**config.mk**
```make
export PLATFORM = ihp-sg13g2
export DESIGN_NAME = trade_report_tx
export DESIGN_NICKNAME = d
export VERILOG_FILES = /design/src/rtl/trade_pkg.sv /design/src/rtl/trade_fifo.sv /design/src/rtl/trade_report_tx.sv
export SDC_FILE = /design/constraint.sdc
export NUM_CORES = 1
export LEC_CHECK = 0
export BUFFER_PORTS_ARGS = -buffer_cell sg13g2_buf_2
export CAP_MARGIN = 20
export CORE_MARGIN = 24
export CORE_UTILIZATION = 54
export DETAILED_ROUTE_END_ITERATION = 16
export PLACE_DENSITY = 0.78
export SYNTH_ARGS = -nofsm -noshare
export SYNTH_HDL_FRONTEND = slang
export SYNTH_SLANG_ARGS = --single-unit
```
**constraint.sdc**
```tcl
create_clock -name CLK -period 1.21 [get_ports CLK]
set_input_delay 0.242 -clock CLK [delete_from_list [all_inputs] [get_ports CLK]]
set_output_delay 0.242 -clock CLK [all_outputs]
set_load 0.02 [all_outputs]
```
**src/rtl/trade_pkg.sv**
```systemverilog
// Shared definitions for the trade report path: frame constants, serialiser
// state encoding and the layout of the 32-bit trade record.
package trade_pkg;

    localparam logic [7:0] SYNC_BYTE_DEFAULT = 8'hA5;
    localparam int         FRAME_LEN         = 6;
    localparam int         REC_WIDTH         = 32;
    localparam int         FIELD_W           = 8;

    // Record layout {price, qty, buy_id, sell_id}, MSB first.
    localparam int PRICE_LSB = 24;
    localparam int QTY_LSB   = 16;
    localparam int BUY_LSB   = 8;
    localparam int SELL_LSB  = 0;

    typedef enum logic [2:0] {
        ST_IDLE  = 3'd0,
        ST_HDR   = 3'd1,
        ST_PRICE = 3'd2,
        ST_QTY   = 3'd3,
        ST_BUY   = 3'd4,
        ST_SELL  = 3'd5,
        ST_CSUM  = 3'd6
    } tx_state_e;

    function automatic logic [REC_WIDTH-1:0] pack_record(
        input logic [7:0] price,
        input logic [7:0] qty,
        input logic [7:0] buy,
        input logic [7:0] sell
    );
        return {price, qty, buy, sell};
    endfunction

    function automatic logic [7:0] frame_csum(input logic [REC_WIDTH-1:0] rec);
        return rec[PRICE_LSB +: FIELD_W] ^ rec[QTY_LSB +: FIELD_W] ^
               rec[BUY_LSB +: FIELD_W] ^ rec[SELL_LSB +: FIELD_W];
    endfunction

endpackage

```
**src/rtl/trade_fifo.sv**
```systemverilog
// Synchronous FIFO with registered occupancy; a push while full is only
// accepted when a pop frees a slot in the same cycle. No fall-through.
module trade_fifo #(
    parameter int WIDTH = 32,
    parameter int DEPTH = 4
) (
    input  logic                     clk,
    input  logic                     rst_n,
    input  logic                     push_i,
    input  logic [WIDTH-1:0]         wdata_i,
    input  logic                     pop_i,
    output logic [WIDTH-1:0]         rdata_o,
    output logic                     full_o,
    output logic                     empty_o,
    output logic [$clog2(DEPTH):0]   level_o
);

    localparam int AW = $clog2(DEPTH);

    logic [WIDTH-1:0] mem_q [DEPTH];
    logic [AW-1:0]    wr_ptr_q;
    logic [AW-1:0]    rd_ptr_q;
    logic [AW:0]      count_q;
    logic             do_push;
    logic             do_pop;

    assign empty_o = (count_q == '0);
    assign full_o  = (count_q == (AW+1)'(DEPTH));
    assign do_pop  = pop_i && !empty_o;
    assign do_push = push_i && (!full_o || do_pop);
    assign rdata_o = mem_q[rd_ptr_q];
    assign level_o = count_q;

    always_ff @(posedge clk or negedge rst_n) begin
        if (!rst_n) begin
            wr_ptr_q <= '0;
            rd_ptr_q <= '0;
            count_q  <= '0;
        end else begin
            if (do_push) begin
                wr_ptr_q <= wr_ptr_q + 1'b1;
            end
            if (do_pop) begin
                rd_ptr_q <= rd_ptr_q + 1'b1;
            end
            count_q <= count_q + {{AW{1'b0}}, do_push} - {{AW{1'b0}}, do_pop};
        end
    end

    // Storage needs no reset; occupancy alone decides what is readable.
    always_ff @(posedge clk) begin
        if (do_push) begin
            mem_q[wr_ptr_q] <= wdata_i;
        end
    end

endmodule

```
**src/rtl/trade_report_tx.sv**
```systemverilog
// Buffers trade pulses and serialises each as a 6-byte frame
// (sync, price, qty, buy, sell, xor checksum) on a valid/ready byte stream.
module trade_report_tx
    import trade_pkg::*;
#(
    parameter int         FIFO_DEPTH = 4,
    parameter logic [7:0] SYNC_BYTE  = SYNC_BYTE_DEFAULT
) (
    input  logic                          CLK,
    input  logic                          RESET_N,
    input  logic                          trade_valid,
    input  logic [7:0]                    trade_price,
    input  logic [7:0]                    trade_qty,
    input  logic [7:0]                    buy_id,
    input  logic [7:0]                    sell_id,
    output logic [7:0]                    tx_byte,
    output logic                          tx_valid,
    input  logic                          tx_ready,
    output logic                          tx_last,
    output logic [7:0]                    drop_count,
    output logic [$clog2(FIFO_DEPTH):0]   fifo_level
);

    tx_state_e            state_q;
    logic [REC_WIDTH-1:0] shadow_q;
    logic [7:0]           tx_byte_q;
    logic                 tx_valid_q;
    logic                 tx_last_q;
    logic [7:0]           drop_q;
    logic [7:0]           drop_d;

    logic [REC_WIDTH-1:0] fifo_rdata;
    logic                 fifo_full;
    logic                 fifo_empty;
    logic                 accept;
    logic                 pop;
    logic                 drop;

    assign accept = tx_valid_q && tx_ready;
    assign pop    = !fifo_empty &&
                    ((state_q == ST_IDLE) || (state_q == ST_CSUM && accept));
    assign drop   = trade_valid && fifo_full && !pop;

    trade_fifo #(
        .WIDTH (REC_WIDTH),
        .DEPTH (FIFO_DEPTH)
    ) u_fifo (
        .clk     (CLK),
        .rst_n   (RESET_N),
        .push_i  (trade_valid),
        .wdata_i (pack_record(trade_price, trade_qty, buy_id, sell_id)),
        .pop_i   (pop),
        .rdata_o (fifo_rdata),
        .full_o  (fifo_full),
        .empty_o (fifo_empty),
        .level_o (fifo_level)
    );

    // Each branch loads the byte for the state being entered, so the stream
    // outputs are registered and simply hold while the sink stalls.
    always_ff @(posedge CLK or negedge RESET_N) begin
        if (!RESET_N) begin
            state_q    <= ST_IDLE;
            shadow_q   <= '0;
            tx_byte_q  <= '0;
            tx_valid_q <= 1'b0;
            tx_last_q  <= 1'b0;
        end else begin
            case (state_q)
                ST_IDLE: begin
                    if (pop) begin
                        shadow_q   <= fifo_rdata;
                        state_q    <= ST_HDR;
                        tx_byte_q  <= SYNC_BYTE;
                        tx_valid_q <= 1'b1;
                        tx_last_q  <= 1'b0;
                    end
                end
                ST_HDR: begin
                    if (accept) begin
                        state_q   <= ST_PRICE;
                        tx_byte_q <= shadow_q[PRICE_LSB +: FIELD_W];
                    end
                end
                ST_PRICE: begin
                    if (accept) begin
                        state_q   <= ST_QTY;
                        tx_byte_q <= shadow_q[QTY_LSB +: FIELD_W];
                    end
                end
                ST_QTY: begin
                    if (accept) begin
                        state_q   <= ST_BUY;
                        tx_byte_q <= shadow_q[BUY_LSB +: FIELD_W];
                    end
                end
                ST_BUY: begin
                    if (accept) begin
                        state_q   <= ST_SELL;
                        tx_byte_q <= shadow_q[SELL_LSB +: FIELD_W];
                    end
                end
                ST_SELL: begin
                    if (accept) begin
                        state_q   <= ST_CSUM;
                        tx_byte_q <= frame_csum(shadow_q);
                        tx_last_q <= 1'b1;
                    end
                end
                ST_CSUM: begin
                    if (accept) begin
                        tx_last_q <= 1'b0;
                        if (pop) begin
                            shadow_q  <= fifo_rdata;
                            state_q   <= ST_HDR;
                            tx_byte_q <= SYNC_BYTE;
                        end else begin
                            state_q    <= ST_IDLE;
                            tx_byte_q  <= '0;
                            tx_valid_q <= 1'b0;
                        end
                    end
                end
                default: begin
                    state_q    <= ST_IDLE;
                    tx_byte_q  <= '0;
                    tx_valid_q <= 1'b0;
                    tx_last_q  <= 1'b0;
                end
            endcase
        end
    end

    always_comb begin
        drop_d = drop_q;
        if (drop && drop_q != 8'hFF) begin
            drop_d = drop_q + 8'd1;
        end
    end

    always_ff @(posedge CLK or negedge RESET_N) begin
        if (!RESET_N) begin
            drop_q <= '0;
        end else begin
            drop_q <= drop_d;
        end
    end

    assign tx_byte    = tx_byte_q;
    assign tx_valid   = tx_valid_q;
    assign tx_last    = tx_last_q;
    assign drop_count = drop_q;

endmodule

```
==> summary.txt, run 1 <==
STA
  • Setup Viol. Count Final: 122
  • Slew Viols, Final: 0
  • Fin Setup TNS: -6.34 ns
  • Slew headroom: between 80% and 90%
  • Least-Margin Pin Slew: slightly below 0.3 ns
  • Clock Skew: 0.0117 ns
  • Max-fanout violation count: 1
  • Final WS setup: -0.0893 ns
  • Final hold viol count: 0
  • Tmin final: 1.30 ns
  • Period Utilization, post-route: 107%
  • Fmax achieved: roughly 770 MHz
  • RSZ-0062 raised after global routing: true

Setup path
  • CP max-delay cell: dfrbpq_2
  • CP Data Required Time: between 1 and 1.5 ns
  • CP Data Arrival Time: roughly 1.6 ns
  • Worst r2r src: state_q[1]$_DFFE_PN0P_
  • Worst-path cell chain: nand4_1, a21o_1, a21oi_2, nor2b_2, buf_8, buf_16, mux2_1
  • FF-to-FF End: u_fifo.mem_q[1][16]$_DFFE_PP_
  • Reg2reg setup slack: -0.09 ns
  • CP max stage delay: 0.19 ns
  • WS Path Type: flop to flop
  • Crit Path Max Fanout: 8
  • Reg2Reg Depth: 7
  • Worst setup EP type: flop
  • Startpoint Class: flop

Synth
  • Cell area after synthesis: 16100 um2
  • Synth top area share: 57.2%
  • Mean Syn Cell Area: 25.3 um2
  • Leading area contributor after synthesis: dfrbpq_1
  • Main synth FF type: dfrbpq_1
  • Synth unique cells: 34
  • Seq/Total Area, Yosys: 57.2%
  • Register bit total from synthesis: 188
  • Syn Inst Count: 635
  • Count leader, synth: dfrbpq_1
  • Synth top area cells: dfrbpq_1 57%, mux2_1 20%, mux4_1 7.6%, xnor2_1 2.3%, buf_8 1.3%
  • YS warnings: 1
  • Commonest cells post-synth: 188 x dfrbpq_1, 175 x mux2_1, 32 x mux4_1

Finish
  • Antenna fix cells: 0
  • Synth-to-layout area growth: 25.8%
  • Final core utilization: 69.1%
  • Share of layout cells above drive strength 1: 18.6%
  • Finished Layout Cells: 934
  • Final net count: 968
  • Filler cells: 1200

Global routing
  • Via count of the first global-routing pass: 6185
  • Overall routing resource usage: 7.61%
  • Overflow after GRT: 0
  • Grt Metal2 use: 18.7%
  • Initial antenna violation count: 0
  • Grt Metal4 use: less than 1%
  • Largest net degree at the start of global routing: 17
  • Most Crowded Layer GR: Metal2
  • Metal3 usage: 12.3%
  • Global-route wire length before repair: 42900 um

Floorplanning
  • Chip width: roughly 220 um
  • Starting Density: 54.9%
  • Core area: between 20000 and 30000 um2
  • DIE HEIGHT: 221 um
  • # IOs: 57
  • Rows: 45
  • Tap cell count: 0
  • Die ar.: 48700 um2

Job
  • # Max-Cap Violations: 0

Drt
  • Starting DRT DRC Count: roughly 190
  • Vias per cell: 6.04
  • Drt first pass iters: 4
  • WL final: 27200 um
  • DRC errors left: 0
  • Total number of vias: 5642
  • Post-route ant nets: 0
  • Post-DR wirelength/cell: between 20 and 30 um

Worst hold path
  • Hold path cells: 2
  • HP Class: primary input to flop
  • WHS Endpoint: u_fifo.mem_q[0][0]$_DFFE_PP_
  • Hold Crit Start: sell_id[0]

Clock tree
  • Clock-pin slew on the worst setup and hold paths: 0.03 ns
  • Cts hold-fix bufs: 0
  • CTS sink cnt: 188
  • Root buf cell: buf_8
  • Deepest clock path buffer count: 3
  • Total clock buffers created by CTS: 49
  • H-tree levels: 5
  • Skew-Pair Late Insertion Delay: ~0.38 ns
  • CTS tree: done

Placed design
  • Detail Placement HPWL: 20100 um
  • I/O Buffers: 56
  • Dpl cells: 870
  • Place WS: -0.186 ns
  • Placer Congestion: 0.507

Power
  • Sequential share of power: 48.6%
  • Combinational power share: 31.2%
  • PwrDens: approximately 1400 nW/um2
  • P_leak: about 750 nW
  • Psw: about 0.0066 W
  • Clock power frac: around a fifth
  • Sw Share: 22.9%
  • P_int: 0.0222 W
  • Peak VDD IR: around 15 mV
  • Tot Pwr: 0.0288 W

Status
  • Outcome: finished, violations left
  • Failing checks: max-fanout violations, negative setup slack
## routing by layer
| metal | part of all wire, % | wire length [um] |
|---|---|---|
| Metal5 | 0.048 | 13 |
| Metal4 | 1.6 | 437 |
| Metal2 | 54 | 14700 |
| Metal3 | 44 | 12100 |
## per-stage QoR
stage / hold WS [ns] / cell area, um2
after floorplan: 0.280 / 17100
after global placement: 0.278 / 18100
after detailed placement: 0.303 / 18100
after CTS: 0.0619 / 20000
after global routing: 0.0453 / 20300
final: 0.0855 / 20300
## flip-flops by register name, summed over array words and instances, names as in the netlist
register and flops:
u_fifo.mem_q 128, shadow_q 32, drop_count 8, tx_byte 8, state_q 3, u_fifo.level_o 3
u_fifo.rd_ptr_q 2, u_fifo.wr_ptr_q 2, tx_last 1, tx_valid 1
## what timing repair did
item / 4_1_cts / 5_1_grt
pin swaps: 5 / 4
endpoints found under the setup margin: 111 / 173
gates cloned: 0 / 0
setup buffers: 8 / 4
endpoints found under the hold margin: 0 / 0
resized for setup: 25 / 20
## placed cells by master (no fill, tap or decap), types with 5 or more instances in the layout
cell | netlist | layout
a21oi_1 | 17 | 16
xnor2_1 | 26 | 26
nand2_1 | 23 | 22
buf_2 | 12 | 66
a21o_1 | 10 | 10
mux2_1 | 175 | 175
nor2_1 | 17 | 17
nand2b_1 | 10 | 10
buf_4 | 9 | 12
buf_16 | 0 | 30
or2_1 | 5 | 5
tiehi | 1 | 128
inv_1 | 12 | 16
nor2b_1 | 7 | 6
a22oi_1 | 9 | 9
buf_1 | 16 | 54
o21ai_1 | 19 | 19
buf_8 | 9 | 52
nor3_1 | 9 | 8
mux4_1 | 32 | 32
dfrbpq_1 | 188 | 184
## critical path: cells and delay by family (launching register included)
| kind | cells | cell delay (ns) |
|---|---|---|
| AO/OA/AOI/OAI | 2 | 0.28 |
| flip-flops | 1 | 0.19 |
| AND/OR/NAND/NOR | 2 | 0.34 |
| buffers and inverters | 2 | 0.21 |
| multiplexers | 1 | 0.15 |
## power groups by stage
stage | Combinational, W | Clock [W] | Sequential (W)
global route | 0.00964 | 0.00616 | 0.0142
detailed placement | 0.00834 | 0 | 0.0140
finish | 0.00897 | 0.00583 | 0.0140
CTS | 0.00873 | 0.00589 | 0.0140
floorplan | 0.00644 | 0 | 0.0136
global placement | 0.00815 | 0 | 0.0139
## worst max path at each step
stage,start,cells past startpoint,endpoint
after CTS,state_q[1]$_DFFE_PN0P_,7,u_fifo.mem_q[1][16]$_DFFE_PP_
after global routing,state_q[1]$_DFFE_PN0P_,7,u_fifo.mem_q[1][26]$_DFFE_PP_
final,state_q[1]$_DFFE_PN0P_,7,u_fifo.mem_q[1][16]$_DFFE_PP_
after floorplan,tx_valid$_DFFE_PN0P_,8,u_fifo.mem_q[1][10]$_DFFE_PP_
after detailed placement,tx_ready,8,u_fifo.mem_q[2][28]$_DFFE_PP_
after global placement,tx_ready,8,u_fifo.mem_q[1][13]$_DFFE_PP_
## cell families (layout without fill, tap and decap cells)
kind of cell              count (synthesis)  after routing  synth area share, %
and+or+nand+nor                          93             93                 5.08
AOI/OAI and AO/OA                        58             58                 3.70
muxes                                   207            207                 27.3
other                                     1            128               0.0451
xor gates and xnor gates                 30             30                 2.71
DFF                                     188            188                 57.2
buffers and inverters                    58            230                 3.93
## cell type report
class                   instances  area [um2]  area share [%]
flip-flops and latches        188        9220            45.5
multi-input cells             388        6270            30.9
repair buffers                165        2250            11.1
clock buffers                  49        1500            7.43
tie cells                     128         929            4.59
inverters                      12        65.3           0.323
clock inverters                 4        21.8           0.108
(Power assumes the default switching activity.)
==> run 2, diff against run 1 <==
- CORE_MARGIN: 24 -> 22
==> run 2 against run 1 <==
The flow still finishes with violations (max-fanout violations, negative setup slack). Power is 2.2% higher. First-iteration DRC count is 60% higher. Hold slack better by 0.0015 ns. Critical path depth stayed put. Sequential share of layout area is 0.88 points lower. Critical path type unchanged. Highest routed layer is now Metal4.
==> summary.txt, run 2 (synthesis gave the netlist of run 1 again) <==
Drt
  • Total number of vias: 5707 (+1.2%)
  • Starting DRT DRC Count: 299 (+60%)
  • Post-route ant nets: 0 (unchanged)
  • WL final: 29000 um (+6.5%)
  • Post-DR wirelength/cell: 30.6 um (+4.8%)
  • DRC errors left: 0 (unchanged)
  • Vias per cell: 6.01 (-0.45%)
  • Drt first pass iters: 4 (unchanged)

STA
  • Max-fanout violation count: 1 (unchanged)
  • RSZ-0062 raised after global routing: true
  • Tmin final: 1.39 ns (+0.0888 ns)
  • Clock Skew: 0.00593 ns (-0.00574 ns)
  • Fmax achieved: 720 MHz (-6.4%)
  • Setup Viol. Count Final: 137 (+12%)
  • Slew headroom: 84.3% (-4.2 points)
  • WHS: 0.0870 ns (+0.00145 ns)
  • Period Utilization, post-route: 115% (+7.3 points)
  • Least-Margin Pin Slew: 0.394 ns (+0.106 ns)
  • Final WS setup: -0.178 ns (-0.0888 ns)
  • Final hold viol count: 0 (unchanged)
  • Slew Viols, Final: 0 (unchanged)

Finish
  • Final core utilization: 70.4% (+1.4 points)
  • Biggest regs: u_fifo.mem_q x128, shadow_q x32
  • Finished Layout Cells: 949 (+1.6%)
  • Leading cell type in the layout, fill and taps excluded: dfrbpq_1
  • Commonest non-fill, non-tap cells in the layout: 184 x dfrbpq_1, 175 x mux2_1, 128 x tiehi
  • Design area: 20600 um2 (+2.0%)
  • Synth-to-layout area growth: 28.3%
  • Top reg by flops: u_fifo.mem_q
  • Antenna fix cells: 0 (unchanged)
  • Share of layout cells above drive strength 1: 20.9% (+2.2 points)
  • Largest register FFs: 128 (unchanged)
  • Final net count: 983 (+1.5%)

Clock tree
  • Clock-pin slew on the worst setup and hold paths: 0.03 ns (about the same)
  • H-tree levels: 5 (unchanged)
  • CTS sink cnt: 188 (unchanged)
  • CTS tree: done
  • Skew-Pair Late Insertion Delay: 0.37 ns (about the same)
  • Root buf cell: buf_8
  • Total clock buffers created by CTS: 49 (unchanged)
  • Deepest clock path buffer count: 3 (unchanged)

Placed design
  • Placed cell areas: 18300 um2 (+0.69%)
  • Dpl cells: 873 (+0.34%)
  • Detail Placement HPWL: 20700 um (+3.3%)
  • Placer Congestion: 0.505 (-0.37%)
  • I/O Buffers: 56 (unchanged)

Setup path
  • Crit Path Max Fanout: 7 (-1)
  • Most frequent CP cell: buf_8
  • CP delay by family, top: simple AND/OR/NAND/NOR gates
  • Worst setup EP type: flop
  • Worst-path cell chain: nand4_1, a21o_1, a21oi_2, nor2b_2, buf_8, buf_8, mux2_1
  • CP max stage delay: 0.21 ns (+0.02 ns)
  • CP Data Required Time: 1.46 ns (about the same)
  • CP max-delay cell: nand4_1
  • WP buf/inv: 2 (unchanged)
  • Startpoint Class: flop
  • CP Data Arrival Time: 1.64 ns (+0.09 ns)
  • WS Path Type: flop to flop

Floorplanning
  • Die ar.: 46900 um2 (-3.6%)
  • DIE HEIGHT: 217 um (-1.8%)
  • Starting Density: 54.9% (unchanged)
  • Chip width: 217 um (-1.8%)
  • Core area: 29300 um2 (unchanged)
  • # IOs: 57 (unchanged)
  • Tap cell count: 0 (unchanged)
  • Rows: 45 (unchanged)

Global routing
  • Global-route wire length before repair: 44400 um (+3.6%)
  • Overall routing resource usage: 8.17% (+0.56 points)
  • Initial antenna violation count: 0 (unchanged)
  • Via count of the first global-routing pass: 6267 (+1.3%)
  • Largest net degree at the start of global routing: 17 (unchanged)
  • Overflow after GRT: 0 (unchanged)

Power
  • P_leak: 739 nW (-1.3%)
  • PwrDens: 1420 nW/um2 (+0.21%)
  • Tot Pwr: 0.0294 W (+2.2%)
  • Peak VDD IR: 11.2 mV (-27%)

Job
  • # Max-Cap Violations: 0 (unchanged)

Status
  • Failing checks: max-fanout violations, negative setup slack
  • Outcome: finished, violations left

Worst hold path
  • HP Class: primary input to flop
==> run 2: cell types whose count changed in the layout (fill, tap and decap cells not counted), moves of 2 or more <==
cell	previous run	this run
a21oi_1	16	14
nand2_2	2	5
buf_8	52	60
a21oi_2	2	4
buf_16	30	34
buf_1	54	52
buf_4	12	5
nand2_1	22	19
buf_2	66	78
==> run 2: where the power goes <==
part	switching (W)	internal, W	total [W]
clock network	0.00194	0.00393	0.00588
registers	0.00138	0.0126	0.0140
logic	0.00352	0.00597	0.00949
==> run 2: final timing paths <==
| path | depth (start not counted) | slack [ns] | end | startpoint |
|---|---|---|---|---|
| setup / recovery | 7 | -0.18 | u_fifo.mem_q[1][14]$_DFFE_PP_ | state_q[2]$_DFFE_PN0P_ |
| min in group asynchronous | 1 | 0.14 | shadow_q[1]$_DFFE_PN0P_ | RESET_N |
| max in group asynchronous | 3 | 0.73 | state_q[2]$_DFFE_PN0P_ | RESET_N |
| hold reg to reg | 2 | 0.31 | tx_byte[0]$_DFFE_PN0P_ | tx_byte[0]$_DFFE_PN0P_ |
| setup reg to reg | 7 | -0.18 | u_fifo.mem_q[1][14]$_DFFE_PP_ | state_q[2]$_DFFE_PN0P_ |
| hold / removal | 2 | 0.09 | u_fifo.mem_q[1][23]$_DFFE_PP_ | trade_qty[7] |
==> run 2: metrics by stage <==
step	TNS (ns)	setup WS [ns]
after floorplan	-0.328	-0.0109
after global placement	-14.86	-0.183
after detailed placement	-25.36	-0.265
after CTS	-10.63	-0.156
after global routing	-24.36	-0.232
final	-18.22	-0.178
==> run 2: worst reg2reg max path: stages (launching register included) <==
cell      delay, ns
dfrbpq_2       0.19
nand4_1        0.21
a21o_1         0.20
a21oi_2        0.10
nor2b_2        0.19
buf_8          0.13
buf_8          0.08
mux2_1         0.17
==> run 2: cell type report <==
class	count	area [um2]
flip-flops and latches	188	9220
fillers	1168	8660
multi-input cells	388	6300
repair buffers	180	2610
clock buffers	49	1500
tie cells	128	929
inverters	12	65.3
clock inverters	4	21.8
==> run 2: timing repair <==
action	4_1_cts	5_1_grt
pin swaps	3	8
setup buffers	15	10
endpoints found under the setup margin	171	174
endpoints found under the hold margin	0	0
cloned	0	0
resized for setup	25	42
hold buffers	0	0
==> run 2: layer usage <==
metal,track usage [%],share of wire (%),wire (um)
Metal4,0.0655,2.4,696
Metal2,21.1,56,16100
Metal3,12.5,42,12200
Metal5,0,0,0
==> run 3, diff against run 2 <==
- CORE_UTILIZATION: 54 -> 55
- PLACE_DENSITY: 0.78 -> 0.76
- clock period: 1.21 -> 1.61 ns (I/O delays scaled with it)
==> run 3 against run 2 <==
The run ends with max-fanout violations unresolved. Cell count is 6.2% lower. Combinational power is 38% lower. Critical path type unchanged. Utilization is 4.6 points lower. Largest power group unchanged. Hold slack improved by 0.081 ns. First-iteration DRC count shrank 9.4%. Sequential share of layout area up 3.5 points. Non-clock buffer count shrank 59. Routed wire length fell by 8.4%. Power down 29%. Count of clock-buffer cells in the layout unchanged. Sequential cell count is the same. Largest cell class unchanged. Setup slack improved by 0.30 ns.
==> summary.txt, run 3 (synthesis gave the netlist of run 1 again) <==
Finish
  • Synth-to-layout area growth: 19.0%
  • Top reg by flops: u_fifo.mem_q
  • Leading cell type in the layout, fill and taps excluded: dfrbpq_1
  • Final net count: 924 (-6.0%)
  • Largest register FFs: 128 (unchanged)
  • Filler cells: 1291 (+11%)
  • Commonest non-fill, non-tap cells in the layout: 188 x dfrbpq_1, 175 x mux2_1, 128 x tiehi
  • Biggest regs: u_fifo.mem_q x128, shadow_q x32
  • Antenna fix cells: 0 (unchanged)
  • Share of layout cells above drive strength 1: 15.7% (-5.1 points)
  • Finished Layout Cells: 890 (-6.2%)

Placed design
  • Detail Placement HPWL: 20000 um (-3.4%)
  • I/O Buffers: 56 (unchanged)
  • Placer Congestion: 0.481 (-4.8%)
  • Dpl cells: 837 (-4.1%)
  • Place WS: -0.00497 ns (+0.260 ns)

Setup path
  • Worst-path cell chain: nand4_1, a21o_1, nand2_2, nand4_1, buf_8, buf_2, mux2_1
  • WS Path Type: flop to flop
  • Startpoint Class: flop
  • Most frequent CP cell: nand4_1
  • Worst setup EP type: flop
  • CP Data Required Time: 1.86 ns (+0.40 ns)
  • CP max stage delay: 0.24 ns (+0.03 ns)
  • Critical Path Source: tx_valid$_DFFE_PN0P_
  • Worst r2r src: tx_valid$_DFFE_PN0P_
  • CP Data Arrival Time: 1.73 ns (+0.09 ns)
  • Reg2Reg Depth: 7 (unchanged)
  • CP max-delay cell: dfrbpq_1
  • Crit Path Max Fanout: 8 (+1)

Drt
  • Starting DRT DRC Count: 271 (-9.4%)
  • DRC errors left: 0 (unchanged)
  • Post-DR wirelength/cell: 29.9 um (-2.3%)
  • Post-route ant nets: 0 (unchanged)
  • Drt first pass iters: 4 (unchanged)
  • WL final: 26600 um (-8.4%)
  • Vias per cell: 6.10 (+1.5%)
  • Total number of vias: 5431 (-4.8%)

Worst hold path
  • Hold Crit Start: trade_qty[5]
  • HP Class: primary input to flop
  • Hold path cells: 2 (unchanged)

STA
  • Clock Skew: 0.00508 ns (-0.000858 ns)
  • Least-Margin Pin Slew: 0.290 ns (-0.104 ns)
  • RSZ-0062 raised after global routing: false
  • Slew Viols, Final: 0 (unchanged)
  • Slew headroom: 88.4% (+4.1 points)
  • Final hold viol count: 0 (unchanged)
  • Max-fanout violation count: 1 (unchanged)
  • Fmax achieved: 674 MHz (-6.4%)
  • Period Utilization, post-route: 92.2% (-23 points)
  • Tmin final: 1.48 ns (+0.0955 ns)
  • Setup Viol. Count Final: 0 (-100%)
  • Final WS setup: 0.126 ns (+0.304 ns)

Clock tree
  • Root buf cell: buf_8
  • Skew-Pair Late Insertion Delay: 0.37 ns (about the same)
  • H-tree levels: 5 (unchanged)
  • Total clock buffers created by CTS: 49 (unchanged)
  • Cts hold-fix bufs: 0 (unchanged)
  • Deepest clock path buffer count: 3 (unchanged)
  • CTS sink cnt: 188 (unchanged)
  • CTS tree: done
  • Clock-pin slew on the worst setup and hold paths: 0.03 ns (about the same)

Floorplanning
  • DIE HEIGHT: 215 um (-0.73%)
  • Tap cell count: 0 (unchanged)
  • # IOs: 57 (unchanged)
  • Rows: 45 (unchanged)
  • Die ar.: 46300 um2 (-1.4%)
  • Starting Density: 55.4% (+0.46 points)
  • Core area: 29100 um2 (-0.84%)
  • Chip width: 215 um (-0.73%)

Global routing
  • Overflow after GRT: 0 (unchanged)
  • Metal3 usage: 12.5% (+0.020 points)
  • Grt Metal4 use: 0.117% (+0.052 points)
  • Grt Metal2 use: 19.8% (-1.3 points)
  • Largest net degree at the start of global routing: 17 (unchanged)
  • Via count of the first global-routing pass: 5960 (-4.9%)
  • Most Crowded Layer GR: Metal2
  • Global-route wire length before repair: 41600 um (-6.3%)
  • Initial antenna violation count: 0 (unchanged)
  • Overall routing resource usage: 7.89% (-0.28 points)

Power
  • Combinational power share: 28.2% (-4.1 points)
  • P_int: 0.0160 W (-29%)
  • P_leak: 773 nW (+4.6%)
  • Sequential share of power: 50.7% (+3.0 points)
  • PwrDens: 1090 nW/um2 (-24%)
  • Clock power frac: 21.1% (+1.1 points)
  • Sw Share: 23.0% (-0.29 points)
  • Peak VDD IR: 8.41 mV (-25%)
  • Psw: 0.00478 W (-30%)

Status
  • Outcome: finished, violations left
  • Failing checks: max-fanout violations

Job
  • # Max-Cap Violations: 0 (unchanged)
-- run 3: layout make-up --
cell class,count,area [um2],share of cell area (%)
multi-input cells,388,6240,32.6
flip-flops and latches,188,9210,48.1
tie cells,128,929,4.85
repair buffers,121,1170,6.11
clock buffers,49,1500,7.86
inverters,12,65.3,0.341
clock inverters,4,21.8,0.114
-- run 3: worst paths after layout --
| check | endpoint | slack (ns) |
|---|---|---|
| setup / recovery | u_fifo.mem_q[2][24]$_DFFE_PP_ | 0.13 |
| hold / removal | u_fifo.mem_q[1][21]$_DFFE_PP_ | 0.17 |
| setup reg to reg | u_fifo.mem_q[2][24]$_DFFE_PP_ | 0.13 |
| hold reg to reg | drop_count[5]$_DFFE_PN0P_ | 0.29 |
| max in group asynchronous | shadow_q[7]$_DFFE_PN0P_ | 0.94 |
| min in group asynchronous | u_fifo.rd_ptr_q[1]$_DFFE_PN0P_ | 0.21 |
-- run 3: power by group through the flow --
| stage | Sequential [W] | Combinational [W] | Clock (W) |
|---|---|---|---|
| global route | 0.0108 | 0.00631 | 0.00461 |
| detailed placement | 0.0106 | 0.00584 | 0 |
| CTS | 0.0106 | 0.00588 | 0.00443 |
| global placement | 0.0105 | 0.00567 | 0 |
| floorplan | 0.0102 | 0.00478 | 0 |
| finish | 0.0105 | 0.00587 | 0.00438 |
-- run 3: through the flow --
stage	setup TNS, ns	util, %	area (um2)	power [W]	hold WS [ns]
final	0	65.9	19100	0.0208	0.168
after CTS	0	65.9	19100	0.0209	0.141
after global routing	0	65.9	19100	0.0217	0.140
after floorplan	0	-	17000	0.0150	0.280
after detailed placement	-0.00497	60.6	17600	0.0165	0.284
after global placement	0	60.6	17600	0.0162	0.279
-- run 3: what timing repair did --
| item | CTS | global route |
|---|---|---|
| gates resized for setup | 0 | 1 |
| setup endpoints to repair | 0 | 1 |
| setup buffers | 0 | 0 |
-- run 3: routing by layer --
| metal | wire (um) | part of all wire, % | vias to the layer above |
|---|---|---|---|
| Metal1 | - | - | 2851 |
| Metal2 | 14300 | 54 | 2495 |
| Metal3 | 11800 | 44 | 85 |
| Metal4 | 504 | 1.9 | 0 |
| Metal5 | 0 | 0 | - |
-- run 3: critical path: cells and delay by family, from the launching register on --
family                 cells  cell delay, ns
AOI/OAI and AO/OA          1            0.20
muxes                      1            0.16
and+or+nand+nor            3            0.45
DFF                        1            0.24
buffers and inverters      2            0.30
